==> src/rtl/latch_bank_pkg.sv <==
// latch_bank_pkg: FSM states, counter width and range-checked one-hot decode for latch_bank_writer.
package latch_bank_pkg;
   typedef enum logic [1:0] {IDLE = 2'd0, SETUP = 2'd1, PULSE = 2'd2, HOLD = 2'd3} state_t;
   localparam int CNT_W = 4;
   localparam int ONEHOT_W = 64;
   function automatic logic [ONEHOT_W-1:0] onehot_dec(input int idx, input int depth);
      return (idx >= 0 && idx < depth) ? ONEHOT_W'(1) << idx : '0;
   endfunction
endpackage

==> src/rtl/pulse_timer.sv <==
// pulse_timer: loadable down-counter that stops at zero; times the latch enable pulse.
module pulse_timer
   import latch_bank_pkg::*;
(
   input  logic             Clk,
   input  logic             Rst,
   input  logic             Load,
   input  logic [CNT_W-1:0] Load_Val,
   output logic             Zero
);
   logic [CNT_W-1:0] cnt;
   assign Zero = cnt == '0;
   always_ff @(posedge Clk)
      if (Rst) cnt <= '0;
      else if (Load) cnt <= Load_Val;
      else if (!Zero) cnt <= cnt - CNT_W'(1);
endmodule

==> src/rtl/latch_bank_writer.sv <==
// latch_bank_writer: valid/ready write controller driving D/En of a Dlatch_NOR bank with setup/hold margins.
// Optional LATCH_BANK_WRITER_READBACK_EN adds Q_Bank readback compare with Mismatch/Err_Addr.
module latch_bank_writer
   import latch_bank_pkg::*;
#(
   parameter  int WIDTH        = 8,
   parameter  int DEPTH        = 4,
   parameter  int PULSE_CYCLES = 2,
   localparam int AW           = DEPTH > 1 ? $clog2(DEPTH) : 1
)(
   input  logic             Clk,
   input  logic             Rst,
   input  logic             In_Valid,
   output logic             In_Ready,
   input  logic [AW-1:0]    In_Addr,
   input  logic [WIDTH-1:0] In_Data,
   output logic [WIDTH-1:0] D,
   output logic [DEPTH-1:0] En,
   output logic             Busy,
   output logic             Addr_Err
`ifdef LATCH_BANK_WRITER_READBACK_EN
   ,
   input  logic [DEPTH*WIDTH-1:0] Q_Bank,
   output logic                   Mismatch,
   output logic [AW-1:0]          Err_Addr
`endif
);
   state_t state;
   logic [DEPTH-1:0] sel, dec;
   logic zero;
   assign dec = DEPTH'(onehot_dec(int'(In_Addr), DEPTH));
   pulse_timer u_timer (
      .Clk(Clk), .Rst(Rst), .Load(state == SETUP),
      .Load_Val(CNT_W'(PULSE_CYCLES - 1)), .Zero(zero)
   );
   // En and D are driven only from these flops so the latch enables never glitch
   always_ff @(posedge Clk)
      if (Rst) begin
         state    <= IDLE;
         In_Ready <= 1'b0;
         Busy     <= 1'b0;
         Addr_Err <= 1'b0;
         D        <= '0;
         En       <= '0;
         sel      <= '0;
      end else begin
         Addr_Err <= 1'b0;
         case (state)
            IDLE: begin
               In_Ready <= 1'b1;
               if (In_Valid && In_Ready) begin
                  state    <= SETUP;
                  In_Ready <= 1'b0;
                  Busy     <= 1'b1;
                  D        <= In_Data;
                  sel      <= dec;
                  Addr_Err <= ~|dec;
               end
            end
            SETUP: begin
               state <= PULSE;
               En    <= sel;
            end
            PULSE: if (zero) begin
               state <= HOLD;
               En    <= '0;
            end
            HOLD: begin
               state    <= IDLE;
               Busy     <= 1'b0;
               In_Ready <= 1'b1;
            end
         endcase
      end
`ifdef LATCH_BANK_WRITER_READBACK_EN
   logic [AW-1:0] addr;
   // an empty sel marks an out-of-range write, which is never compared
   always_ff @(posedge Clk)
      if (Rst) begin
         addr     <= '0;
         Mismatch <= 1'b0;
         Err_Addr <= '0;
      end else begin
         Mismatch <= 1'b0;
         if (state == IDLE && In_Valid && In_Ready) addr <= In_Addr;
         if (state == HOLD && |sel && Q_Bank[int'(addr)*WIDTH +: WIDTH] != D) begin
            Mismatch <= 1'b1;
            Err_Addr <= addr;
         end
      end
`endif
endmodule

==> config.mk <==
export PLATFORM = asap7
export DESIGN_NAME = latch_bank_writer
export DESIGN_NICKNAME = d
export VERILOG_FILES = /design/src/rtl/latch_bank_pkg.sv /design/src/rtl/pulse_timer.sv /design/src/rtl/latch_bank_writer.sv
export SDC_FILE = /design/constraint.sdc
export NUM_CORES = 1
export LEC_CHECK = 0
export BUFFER_PORTS_ARGS = -buffer_cell BUFx4_ASAP7_75t_R
export CAP_MARGIN = 20
export CORE_MARGIN = 1
export CORE_UTILIZATION = 57
export CORNER = BC
export DETAILED_ROUTE_END_ITERATION = 10
export PLACE_DENSITY = 0.85
export SLEW_MARGIN = 20
export SYNTH_ARGS = -nofsm -noshare
export SYNTH_HDL_FRONTEND = slang
export SYNTH_SLANG_ARGS = --single-unit
==> constraint.sdc <==
# times in ps, capacitances in fF
create_clock -name Clk -period 410 [get_ports Clk]
set_clock_uncertainty 15 [all_clocks]
set_input_delay 82 -clock Clk [delete_from_list [all_inputs] [get_ports Clk]]
set_output_delay 82 -clock Clk [all_outputs]
set_load 1 [all_outputs]
After elaboration in Yosys (flattened, before gate mapping)

Index checks and enable logic that the tools add are counted.

Word-level logic and storage cells: 43
Register bits after elaboration: 25

Multiplexer cells: 11
Bitwise gates (word level): 2
Shifts and indexed selects: 1
Add/subtract/negate cells: 1
Equal/unequal tests: 6
Reduce and logical (&&, ||, !) cells: 13

Operators by type and width:

| kind                                                                     | count |
|---|---|
| 2-bit case mux with 4 select lines                                       | 1 |
| 4-bit case mux with 2 select lines                                       | 1 |
| 2-bit AND reduction                                                      | 4 |
| 2-bit == test (second input constant)                                    | 2 |
| 4-bit logical NOT                                                        | 1 |
| 1-bit 2-to-1 mux                                                         | 4 |
| 2-bit 2-to-1 mux                                                         | 2 |
| 4-bit 2-to-1 mux                                                         | 1 |
| 2-bit by 1-bit inequality test with 1-bit output (second input constant) | 2 |
| 1-bit case mux with 2 select lines                                       | 2 |
| 2-bit nonzero test                                                       | 2 |
| 4-bit OR reduction                                                       | 1 |
| 1-bit by 2-bit << shifter with 4-bit output (first input constant)       | 1 |
| 4-bit by 1-bit subtractor with 4-bit output (second input constant)      | 1 |
| 3-bit OR reduction                                                       | 1 |
| 2-bit by 1-bit == test with 1-bit output (second input constant)         | 1 |
| 2-bit logical NOT                                                        | 1 |
| 2-bit inequality test (second input constant)                            | 1 |
| 1-bit NOT                                                                | 2 |
| 2-bit OR reduction                                                       | 1 |
| 1-bit logical AND                                                        | 1 |
| 1-bit logical NOT                                                        | 1 |

Longest topological paths before layout

Gate-level depths: netlist (run 1).

Word-level depth: 3
Mapped depth: 6
Mapped depth without buffers: 4

Cells and area by module

Synthesis (run 1) repeated with hierarchy kept, for this count alone.

Cell total of the unflattened synthesis: 133
Area total of the unflattened synthesis: 17.248 µm²

Modules (own cells, without submodules):

| module            | area each (µm²) | cells each | sequential area each (µm²) | times used |
|---|---|---|---|---|
| latch_bank_writer | 14.143          | 109        | 5.832                      | 1 |
| pulse_timer       | 3.106           | 24         | 1.166                      | 1 |

Worst setup path after synthesis (run 1)

Ideal clock, no wire load.

Path kind: input-to-reg
From: input port Rst
To: register D[0]
Data required time: 384.9 ps
Stages on the path: 4
Setup time: 10.1 ps
Arrival time: 173.2 ps
Slack: 211.7 ps
Buffers on the path: 2
Path through: BUFx2 -> INVx1 -> BUFx2 -> OA211x2

RTL lines:

| element              | line                    | text |
|---|---|---|
| from (decl)          | latch_bank_writer.sv:12 | `input logic Rst,` |
| to (signal assigned) | latch_bank_writer.sv:55 | `D <= In_Data;` |
| to (decl)            | latch_bank_writer.sv:17 | `output logic [WIDTH-1:0] D,` |

No word-level cell between the ends.

Worst setup path in the final report (run 1)

From: register In_Ready
To: output port In_Ready

RTL lines:

| element                | line                    | text |
|---|---|---|
| from (decl)            | latch_bank_writer.sv:14 | `output logic In_Ready,` |
| from (signal assigned) | latch_bank_writer.sv:40 | `In_Ready <= 1'b0;` |
| from (signal assigned) | latch_bank_writer.sv:50 | `In_Ready <= 1'b1;` |
| from (signal assigned) | latch_bank_writer.sv:53 | `In_Ready <= 1'b0;` |

No word-level cell between the ends.

==> reports/results.ini, run 1 <==
[logic_synthesis]
synth_commonest_cells = 24 x DFFHQNx1, 19 x INVx1, 12 x OR2x2
yosys_warnings = 1
yosys_most_used_dff = DFFHQNx1
syn_nets = 130
synth_top_area_share_pct = 46.5
synth.most_common_cell = DFFHQNx1
ys_ff_latch = 24
yosys-top-cells-area = DFFHQNx1 46%, OA211x2 7.0%, OR2x2 7.0%, INVx1 5.5%, AOI21x1 4.6%
ys_seq_area_share_pct = 46.5
synth_top_area_cell = DFFHQNx1
synth_cell_types = 21
ys_async_sr_fraction_pct = 0
syn_area_um2 = 15.1
synth_cells = 117
syn_area_per_cell_um2 = 0.129

[global_route]
grt_pass1_wl_um = 400
grt_overflow = 0
grt_max_degree = 17
grt_util_all_layers_pct = 6.24
grt_pass1_vias = 1019

[clock_tree]
clock_sinks = 24
cts-resized-gates = 0
clockRootBuffer = BUFx2
cts_inserted_buffers = 3
ctsHoldBuffers = 0
cts_buffer_depth = 2
cts_tree = done
ctsHtreeMaxLevel = 1
clk_pin_slew_ps = 28
clock_latency_ps = 35
cts_setup_buffers = 0

[floorplan]
fp.dieW_um = 7.14
rows = 18
coreArea_um2 = 24.7
die_h_um = 7.14
dieArea_um2 = 51.0
ioPinCount = 28
initial_utilization_pct = 61.1

[routing]
wl_um = 235
route.detailed.drc = 0
wl_per_cell_um = 1.34
vias = 978
drt_iter0_drc = 14
vias_per_cell = 5.56
ant_nets = 0
firstDrtPassIters = 2

[finish]
finalInstanceArea_um2 = 18.4
seq_area_um2 = 7.00
final_nets = 155
post-route-util_pct = 74.6
multi_input_area_um2 = 6.55
n_fill_cell = 146
drive_gt1_share_pct = 46.4
layout.cells.non_filler = 176
syn_to_final_growth_pct = 22.2
n_antenna_cell = 0

[power_and_ir_drop]
power_density_nw_per_um2 = 11000
p_leak_nw = 12.0
ir_drop_v = 0.00515

[timing]
drv_slew = 0
worstMarginPinSlew_ps = 68.7
rsz0062_at_grt = no
finalSetupViolCount = 0
min_period_ps = 217
post-route-period-util_pct = 53.0
relSlewSlack_pct = 78.5
finalHoldViolations = 0
final.setup.tns_ps = 0
clock.fmax_mhz = 4600

[place]
place_area_um2 = 18.2
dp.cells = 173
io_buffers = 26
gp_congestion = 0.479
dp_hpwl_um = 186

[critical_path]
critPathLaunchType = flip-flop
reg2reg_from = state[1]
critPathRequiredTime_ps = 313
critPathArrivalTime_ps = 120
startpoint = In_Ready
path_cells = INVx1 > BUFx4
critPathMaxFanout = 4
cp_top_family = flip-flops
critical_path.slowest_cell = DFFHQNx1
critPathKind = flip-flop to output port
cp_num_buf_inv = 2
endpoint_kind = output port
max_stage_delay_ps = 48

[job]
maxCapViolCount = 0

[status]
outcome = complete, no violations

[worst_hold_path]
worstHoldStart = sel[1]
hold_path_class = flip-flop to flip-flop

==> tightest hold or removal path, cell delays in order, from the launching register on <==
cell	delay, ps
DFFHQNx1	42
NAND2x1	7
AND4x1	12
==> metrics by stage <==
stage / total power, mW / setup slack, ps / hold WS (ps)
after CTS: 0.204 / 193 / 30.7
after global routing: 0.209 / 189 / 31.6
final: 0.203 / 193 / 30.7
after floorplan: 0.156 / 212 / 29.4
after global placement: 0.171 / 194 / 30.5
after detailed placement: 0.172 / 192 / 31.0
==> metal layers <==
layer  up-vias  routed length [um]  GRT usage, %
M3          43                 100          11.0
M7           -                   0             0
M5           0                  17          4.56
M2         493                  91          12.4
M1         424                   -             -
M4          18                  25          3.23
M6           0                   0             0
==> power by group <==
part / leakage, nW / internal, mW / switching (mW)
clock network: 0.130 / 0.0101 / 0.0252
logic: 8.00 / 0.0337 / 0.0236
registers: 3.92 / 0.103 / 0.00714
==> cell type report <==
| class | count | area share (%) |
|---|---|---|
| multi-input combinational | 66 | 35.6 |
| tie | 1 | 0.238 |
| timing repair buffer | 26 | 14.4 |
| clock buffer | 3 | 1.19 |
| tap | 36 | 5.71 |
| inverter | 20 | 4.83 |
| sequential | 24 | 38.0 |
==> registers in the layout, summed over array words and instances (netlist names) <==
register     cells
D                8
In_Ready         1
u_timer.cnt      4
state            2
Busy             1
En               4
sel              4
==> cell families after synthesis <==
logic type / after synthesis / share of synthesized area, %
other: 1 / 0.290
AND/OR/NAND/NOR: 40 / 24.5
XOR/XNOR: 1 / 1.06
buffers and inverters: 26 / 9.78
AO/OA/AOI/OAI: 25 / 17.9
flip-flops: 24 / 46.5
==> cell usage in the layout (no fill, tap or decap), drive strengths merged <==
cell	instances
AOI21	6
AO21	5
NOR2	2
OR2	12
TIELO	1
XNOR2	1
AND4	6
INV	20
DFFHQN	24
BUF	29
OA211	9
NAND2	7
OA21	5
OR3	7
AND3	2
AND2	4
==> path summary, 6_finish.rpt <==
check / slack [ps] / end / cells past startpoint
max reg2reg: 235 / D[0] / 4
max: 193 / In_Ready / 2
min reg2reg: 31 / En[1] / 2
min: 31 / En[1] / 2
(Power assumes the default switching activity.)
==> inputs of run 2 (changes only) <==
--- a/config.mk
+++ b/config.mk
@@ -8,10 +8,10 @@
 export BUFFER_PORTS_ARGS = -buffer_cell BUFx4_ASAP7_75t_R
 export CAP_MARGIN = 20
 export CORE_MARGIN = 1
-export CORE_UTILIZATION = 57
+export CORE_UTILIZATION = 53
 export CORNER = BC
 export DETAILED_ROUTE_END_ITERATION = 10
-export PLACE_DENSITY = 0.85
+export PLACE_DENSITY = 0.8
 export SLEW_MARGIN = 20
 export SYNTH_ARGS = -nofsm -noshare
 export SYNTH_HDL_FRONTEND = slang
==> constraint.sdc (replaced) <==
# times in ps, capacitances in fF
create_clock -name Clk -period 200 [get_ports Clk]
set_clock_uncertainty 15 [all_clocks]
set_input_delay 40 -clock Clk [delete_from_list [all_inputs] [get_ports Clk]]
set_output_delay 40 -clock Clk [all_outputs]
set_load 1 [all_outputs]
==> run 2 against run 1 <==
- clock-buffer cell count did not move
- utilization fell by 5.4 points
- worst hold slack got worse by 22 ps
- critical endpoint unchanged
- largest power group unchanged
==> reports/results.ini, run 2 (synthesis results as in run 1) <==
[status]
outcome = complete, no violations

[finish]
final_cell_mix = 26 x BUFx4, 24 x DFFHQNx1, 19 x INVx1, 12 x OR2x2, 9 x OA211x2
multi_input_area_um2 = 6.55  ; unchanged
post-route-util_pct = 69.2  ; -5.4 points
largest_reg_flops = 8  ; unchanged
drive_gt1_share_pct = 47.9  ; +1.5 points
final_nets = 158  ; +1.9%
layout_commonest_cell = BUFx4
syn_to_final_growth_pct = 24.7
layout.cells.non_filler = 182  ; +3.4%
top_register = D
n_antenna_cell = 0  ; unchanged
seq_area_um2 = 7.00  ; unchanged
n_fill_cell = 142  ; -2.7%

[floorplan]
initial_utilization_pct = 55.5  ; -5.6 points
rows = 19  ; +1
die_h_um = 7.33  ; +2.7%
ioPinCount = 28  ; unchanged
coreArea_um2 = 27.1  ; +10%
dieArea_um2 = 53.7  ; +5.4%
fp.dieW_um = 7.33  ; +2.7%

[global_route]
grt_pass1_vias = 999  ; -2.0%
grt_overflow = 0  ; unchanged
grt_pass1_wl_um = 392  ; -2.0%
grt_util_all_layers_pct = 5.75  ; -0.49 points
grt_max_degree = 17  ; unchanged

[timing]
finalHoldViolations = 0  ; unchanged
drv_slew = 0  ; unchanged
rsz0062_at_grt = no
clock.fmax_mhz = 5600
relSlewSlack_pct = 77.7  ; -0.80 points
final.setup.tns_ps = 0  ; unchanged
min_period_ps = 178
post-route-period-util_pct = 89.2
finalSetupViolCount = 0  ; unchanged
finalWorstSetupSlack_ps = 21.6  ; -171 ps
worstMarginPinSlew_ps = 71.2  ; +2.55 ps

[critical_path]
max_stage_delay_ps = 50  ; +2 ps
endpoint_kind = output port
critPathArrivalTime_ps = 123  ; +3 ps
reg2reg_from = state[0]
critPathKind = flip-flop to output port
critical_path.slowest_cell = DFFHQNx1
critPathMaxFanout = 4  ; unchanged
reg2regPathDepth = 5  ; +1
critPathLaunchType = flip-flop
critPathRequiredTime_ps = 145  ; -168 ps
cp_num_buf_inv = 2  ; unchanged
startpoint = In_Ready
path_cells = INVx1 > BUFx4
cp_top_family = flip-flops
rr_endpoint = u_timer.cnt[1]
reg2reg_slack_ps = 36  ; -199 ps

[worst_hold_path]
worstHoldStart = In_Addr[1]
hold_path_class = primary input to flip-flop
whs_path_depth = 3  ; +1
holdPathEnd = sel[0]

[power_and_ir_drop]
p_leak_nw = 12.4  ; +2.6%
power_density_nw_per_um2 = 22700  ; +110%
power_mw = 0.427  ; +110%
ir_drop_v = 0.0108  ; +110%

[place]
dp.cells = 177  ; +2.3%
dp_hpwl_um = 184  ; -1.1%
io_buffers = 26  ; unchanged
post-place-ws_ps = 24.9  ; -168 ps
gp_congestion = 0.480  ; +0.23%

[routing]
vias_per_cell = 5.65  ; +1.6%
drt_iter0_drc = 51  ; +37
wl_per_cell_um = 1.30  ; -2.9%
vias = 1028  ; +5.1%
route.detailed.drc = 0  ; unchanged
wl_um = 236  ; +0.43%
ant_nets = 0  ; unchanged
firstDrtPassIters = 2  ; unchanged

[clock_tree]
cts_buffer_depth = 2  ; unchanged
cts-resized-gates = 0  ; unchanged
cts_tree = done
clk_pin_slew_ps = 30  ; +2 ps
cts_inserted_buffers = 3  ; unchanged
ctsHtreeMaxLevel = 1  ; unchanged
cts_setup_buffers = 0  ; unchanged
clock_sinks = 24  ; unchanged
clock_latency_ps = 36  ; about the same
clockRootBuffer = BUFx2

[job]
maxCapViolCount = 0  ; unchanged

[run 2: how the worst max path moves through the flow]
stage | cells after the start | endpoint | slack [ps]
global route | 2 | In_Ready | 17
global placement | 5 | D[1] | 26
detailed placement | 5 | D[6] | 25
CTS | 2 | In_Ready | 21
floorplan | 5 | D[4] | 30
finish | 2 | In_Ready | 22
[run 2: through the flow]
stage	hold WS (ps)	instance area, um2
2_1_floorplan	29.4	15.1
3_3_place_gp	30.6	18.4
3_5_place_dp	30.8	18.4
4_1_cts	0.565	18.7
5_1_grt	6.65	18.8
6_report	8.45	18.8
[run 2: metal layers]
layer  track usage (%)  vias up  wire length, um
M3                10.5       69              105
M6                   0        0                0
M1                   -      431                -
M5                2.39        0               10
M2                12.5      510               89
M7                   0        -                0
M4                3.06       18               31
[run 2: timing repair]
action	CTS	global route
setup endpoints to repair	0	0
hold buffers	0	1
endpoints found under the hold margin	0	5
[run 2: power breakdown]
part           leakage [nW]  internal (mW)  total [mW]  switching [mW]
clock                 0.179         0.0235      0.0796          0.0561
combinational          8.26         0.0714       0.123          0.0512
sequential             3.92          0.212       0.225          0.0130
total                  12.4          0.307       0.427           0.120
[run 2: cell type report]
class,instances,share of cell area [%]
timing repair buffer,29,15.5
tap,38,5.90
clock inverter,1,0.388
inverter,20,4.74
multi-input combinational,66,34.9
tie,1,0.233
clock buffer,3,1.16
sequential,24,37.3
[run 2: tightest hold or removal path, stage by stage]
cell and delay (ps):
BUFx4 15, OR3x1 12, AOI21x1 6
==> inputs of run 3 (changes only) <==
==> constraint.sdc (replaced) <==
# times in ps, capacitances in fF
create_clock -name Clk -period 205 [get_ports Clk]
set_clock_uncertainty 15 [all_clocks]
set_input_delay 41 -clock Clk [delete_from_list [all_inputs] [get_ports Clk]]
set_output_delay 41 -clock Clk [all_outputs]
set_load 1 [all_outputs]
==> run 3 against run 2 <==
- via count down 2.7%
- utilization down 0.43 points
- worst hold slack worse by 6.7 ps
- clock-buffer cell count up 1
- register-to-register slack worse by 2 ps
- critical path depth unchanged
- critical endpoint unchanged
- largest power group unchanged
- highest routed layer unchanged
==> reports/results.ini, run 3 (synthesis results as in run 1) <==
[power_and_ir_drop]
p_clk_share_pct = 20.2  ; +1.6 points
swShare_pct = 27.4  ; -0.73 points
seqPwrFrac_pct = 51.8  ; -0.8 points
p_leak_nw = 12.3  ; -0.73%
power.switching_mw = 0.116  ; -3.6%
ir_drop_v = 0.0111  ; +3.0%
intPower_mw = 0.306  ; about the same
p_comb_share_pct = 27.9  ; -0.8 points
power_density_nw_per_um2 = 22600  ; -0.39%

[floorplan]
initial_utilization_pct = 55.5  ; unchanged
rows = 19  ; unchanged
dieArea_um2 = 53.7  ; unchanged
coreArea_um2 = 27.1  ; unchanged
die_h_um = 7.33  ; unchanged
ioPinCount = 28  ; unchanged
fp.dieW_um = 7.33  ; unchanged

[critical_path]
endpoint_kind = output port
critPathLaunchType = flip-flop
critPathArrivalTime_ps = 123  ; about the same
reg2reg_from = state[0]
critPathKind = flip-flop to output port
critPathRequiredTime_ps = 149  ; +4 ps
cp_top_family = flip-flops
critical_path.slowest_cell = DFFHQNx1
max_stage_delay_ps = 50  ; about the same
critPathMaxFanout = 4  ; unchanged
path_cells = INVx1 > BUFx4
cp_num_buf_inv = 2  ; unchanged
startpoint = In_Ready

[routing]
wl_per_cell_um = 1.32  ; +2.0%
firstDrtPassIters = 3  ; +1
vias_per_cell = 5.56  ; -1.6%
drt_iter0_drc = 25  ; -51%
wl_um = 238  ; +0.85%
vias = 1000  ; -2.7%
ant_nets = 0  ; unchanged
route.detailed.drc = 0  ; unchanged

[timing]
finalSetupViolCount = 0  ; unchanged
worstMarginPinSlew_ps = 70.9  ; -0.365 ps
clock.fmax_mhz = 5580
min_period_ps = 179
finalHoldViolations = 0  ; unchanged
rsz0062_at_grt = no
drv_slew = 0  ; unchanged
relSlewSlack_pct = 77.9  ; +0.11 points
final.setup.tns_ps = 0  ; unchanged
post-route-period-util_pct = 87.5
finalWorstSetupSlack_ps = 25.7  ; +4.17 ps

[finish]
syn_to_final_growth_pct = 23.9
drive_gt1_share_pct = 47.2  ; -0.73 points
top_register = D
n_fill_cell = 147  ; +3.5%
layout_commonest_cell = BUFx4
n_antenna_cell = 0  ; unchanged
final_cell_mix = 26 x BUFx4, 24 x DFFHQNx1, 19 x INVx1, 12 x OR2x2, 9 x OA211x2
finalInstanceArea_um2 = 18.7  ; -0.62%
layout.cells.non_filler = 180  ; -1.1%
final_nets = 156  ; -1.3%
largest_reg_flops = 8  ; unchanged

[job]
maxCapViolCount = 0  ; unchanged

[worst_hold_path]
hold_path_class = primary input to flip-flop
worstHoldStart = Rst

[clock_tree]
ctsHtreeMaxLevel = 1  ; unchanged
cts_setup_buffers = 0  ; unchanged
clock_sinks = 24  ; unchanged
cts-resized-gates = 0  ; unchanged
clock_latency_ps = 36  ; about the same
cts_inserted_buffers = 3  ; unchanged
clockRootBuffer = BUFx2
cts_tree = done
ctsHoldBuffers = 0  ; unchanged
clk_pin_slew_ps = 30  ; about the same
cts_buffer_depth = 2  ; unchanged

[global_route]
grt_pass1_wl_um = 414  ; +5.6%
grt_overflow = 0  ; unchanged
grt_pass1_vias = 1039  ; +4.0%
grt_max_degree = 17  ; unchanged
grt_util_all_layers_pct = 6.06  ; +0.31 points

[status]
outcome = complete, no violations

[place]
gp_congestion = 0.489  ; +2.0%
dp_hpwl_um = 187  ; +1.4%
dp.cells = 176  ; -0.56%
place_area_um2 = 18.3  ; -0.47%
post-place-ws_ps = 28.0  ; +3.07 ps
io_buffers = 26  ; unchanged

==> run 3: changes by cell type in the layout (fill, tap and decap cells not counted), sizes merged <==
cell	delta
INV	-1
BUF	-1
==> run 3: power by group through the flow <==
stage	Combinational, mW	Sequential [mW]	Clock (mW)
5_1_grt	0.123	0.220	0.0907
4_1_cts	0.119	0.219	0.0867
3_5_place_dp	0.118	0.226	0
2_1_floorplan	0.0875	0.224	0
3_3_place_gp	0.117	0.226	0
6_report	0.118	0.219	0.0854
==> run 3: area by class of cell <==
class | instances | area [um2] | share of cell area, %
clock buffer | 4 | 0.335 | 1.80
inverter | 20 | 0.889 | 4.77
multi-input combinational | 66 | 6.55 | 35.1
sequential | 24 | 7.00 | 37.5
tap | 38 | 1.11 | 5.94
tie | 1 | 0.0437 | 0.234
timing repair buffer | 27 | 2.74 | 14.7
==> run 3: layer usage <==
metal	global-route usage (%)	wire (um)	up-vias
M4	3.30	25	18
M2	12.5	90	500
M1	-	-	427
M5	2.22	12	0
M7	0	0	-
M3	11.8	109	55
M6	0	0	0
==> run 3: per-stage QoR <==
step / util (%) / power (mW) / hold slack [ps]
detailed placement: 67.5 / 0.344 / 30.5
CTS: 68.7 / 0.424 / 1.68
floorplan: - / 0.312 / 29.4
global route: 68.7 / 0.434 / 0.998
global placement: 67.5 / 0.343 / 30.7
finish: 68.7 / 0.422 / 1.76
==> run 3: worst paths after layout <==
kind,end,slack [ps],depth (start not counted)
worst min-delay path,sel[0],2,2
worst max-delay path,In_Ready,26,2
worst min register to register,En[1],31,2
worst max register to register,D[3],34,4
==> run 3: worst reg2reg max path: stages, from the launching register on <==
cell	delay [ps]
DFFHQNx1	52
INVx2	17
OR3x2	40
OR2x2	24
OA211x2	25
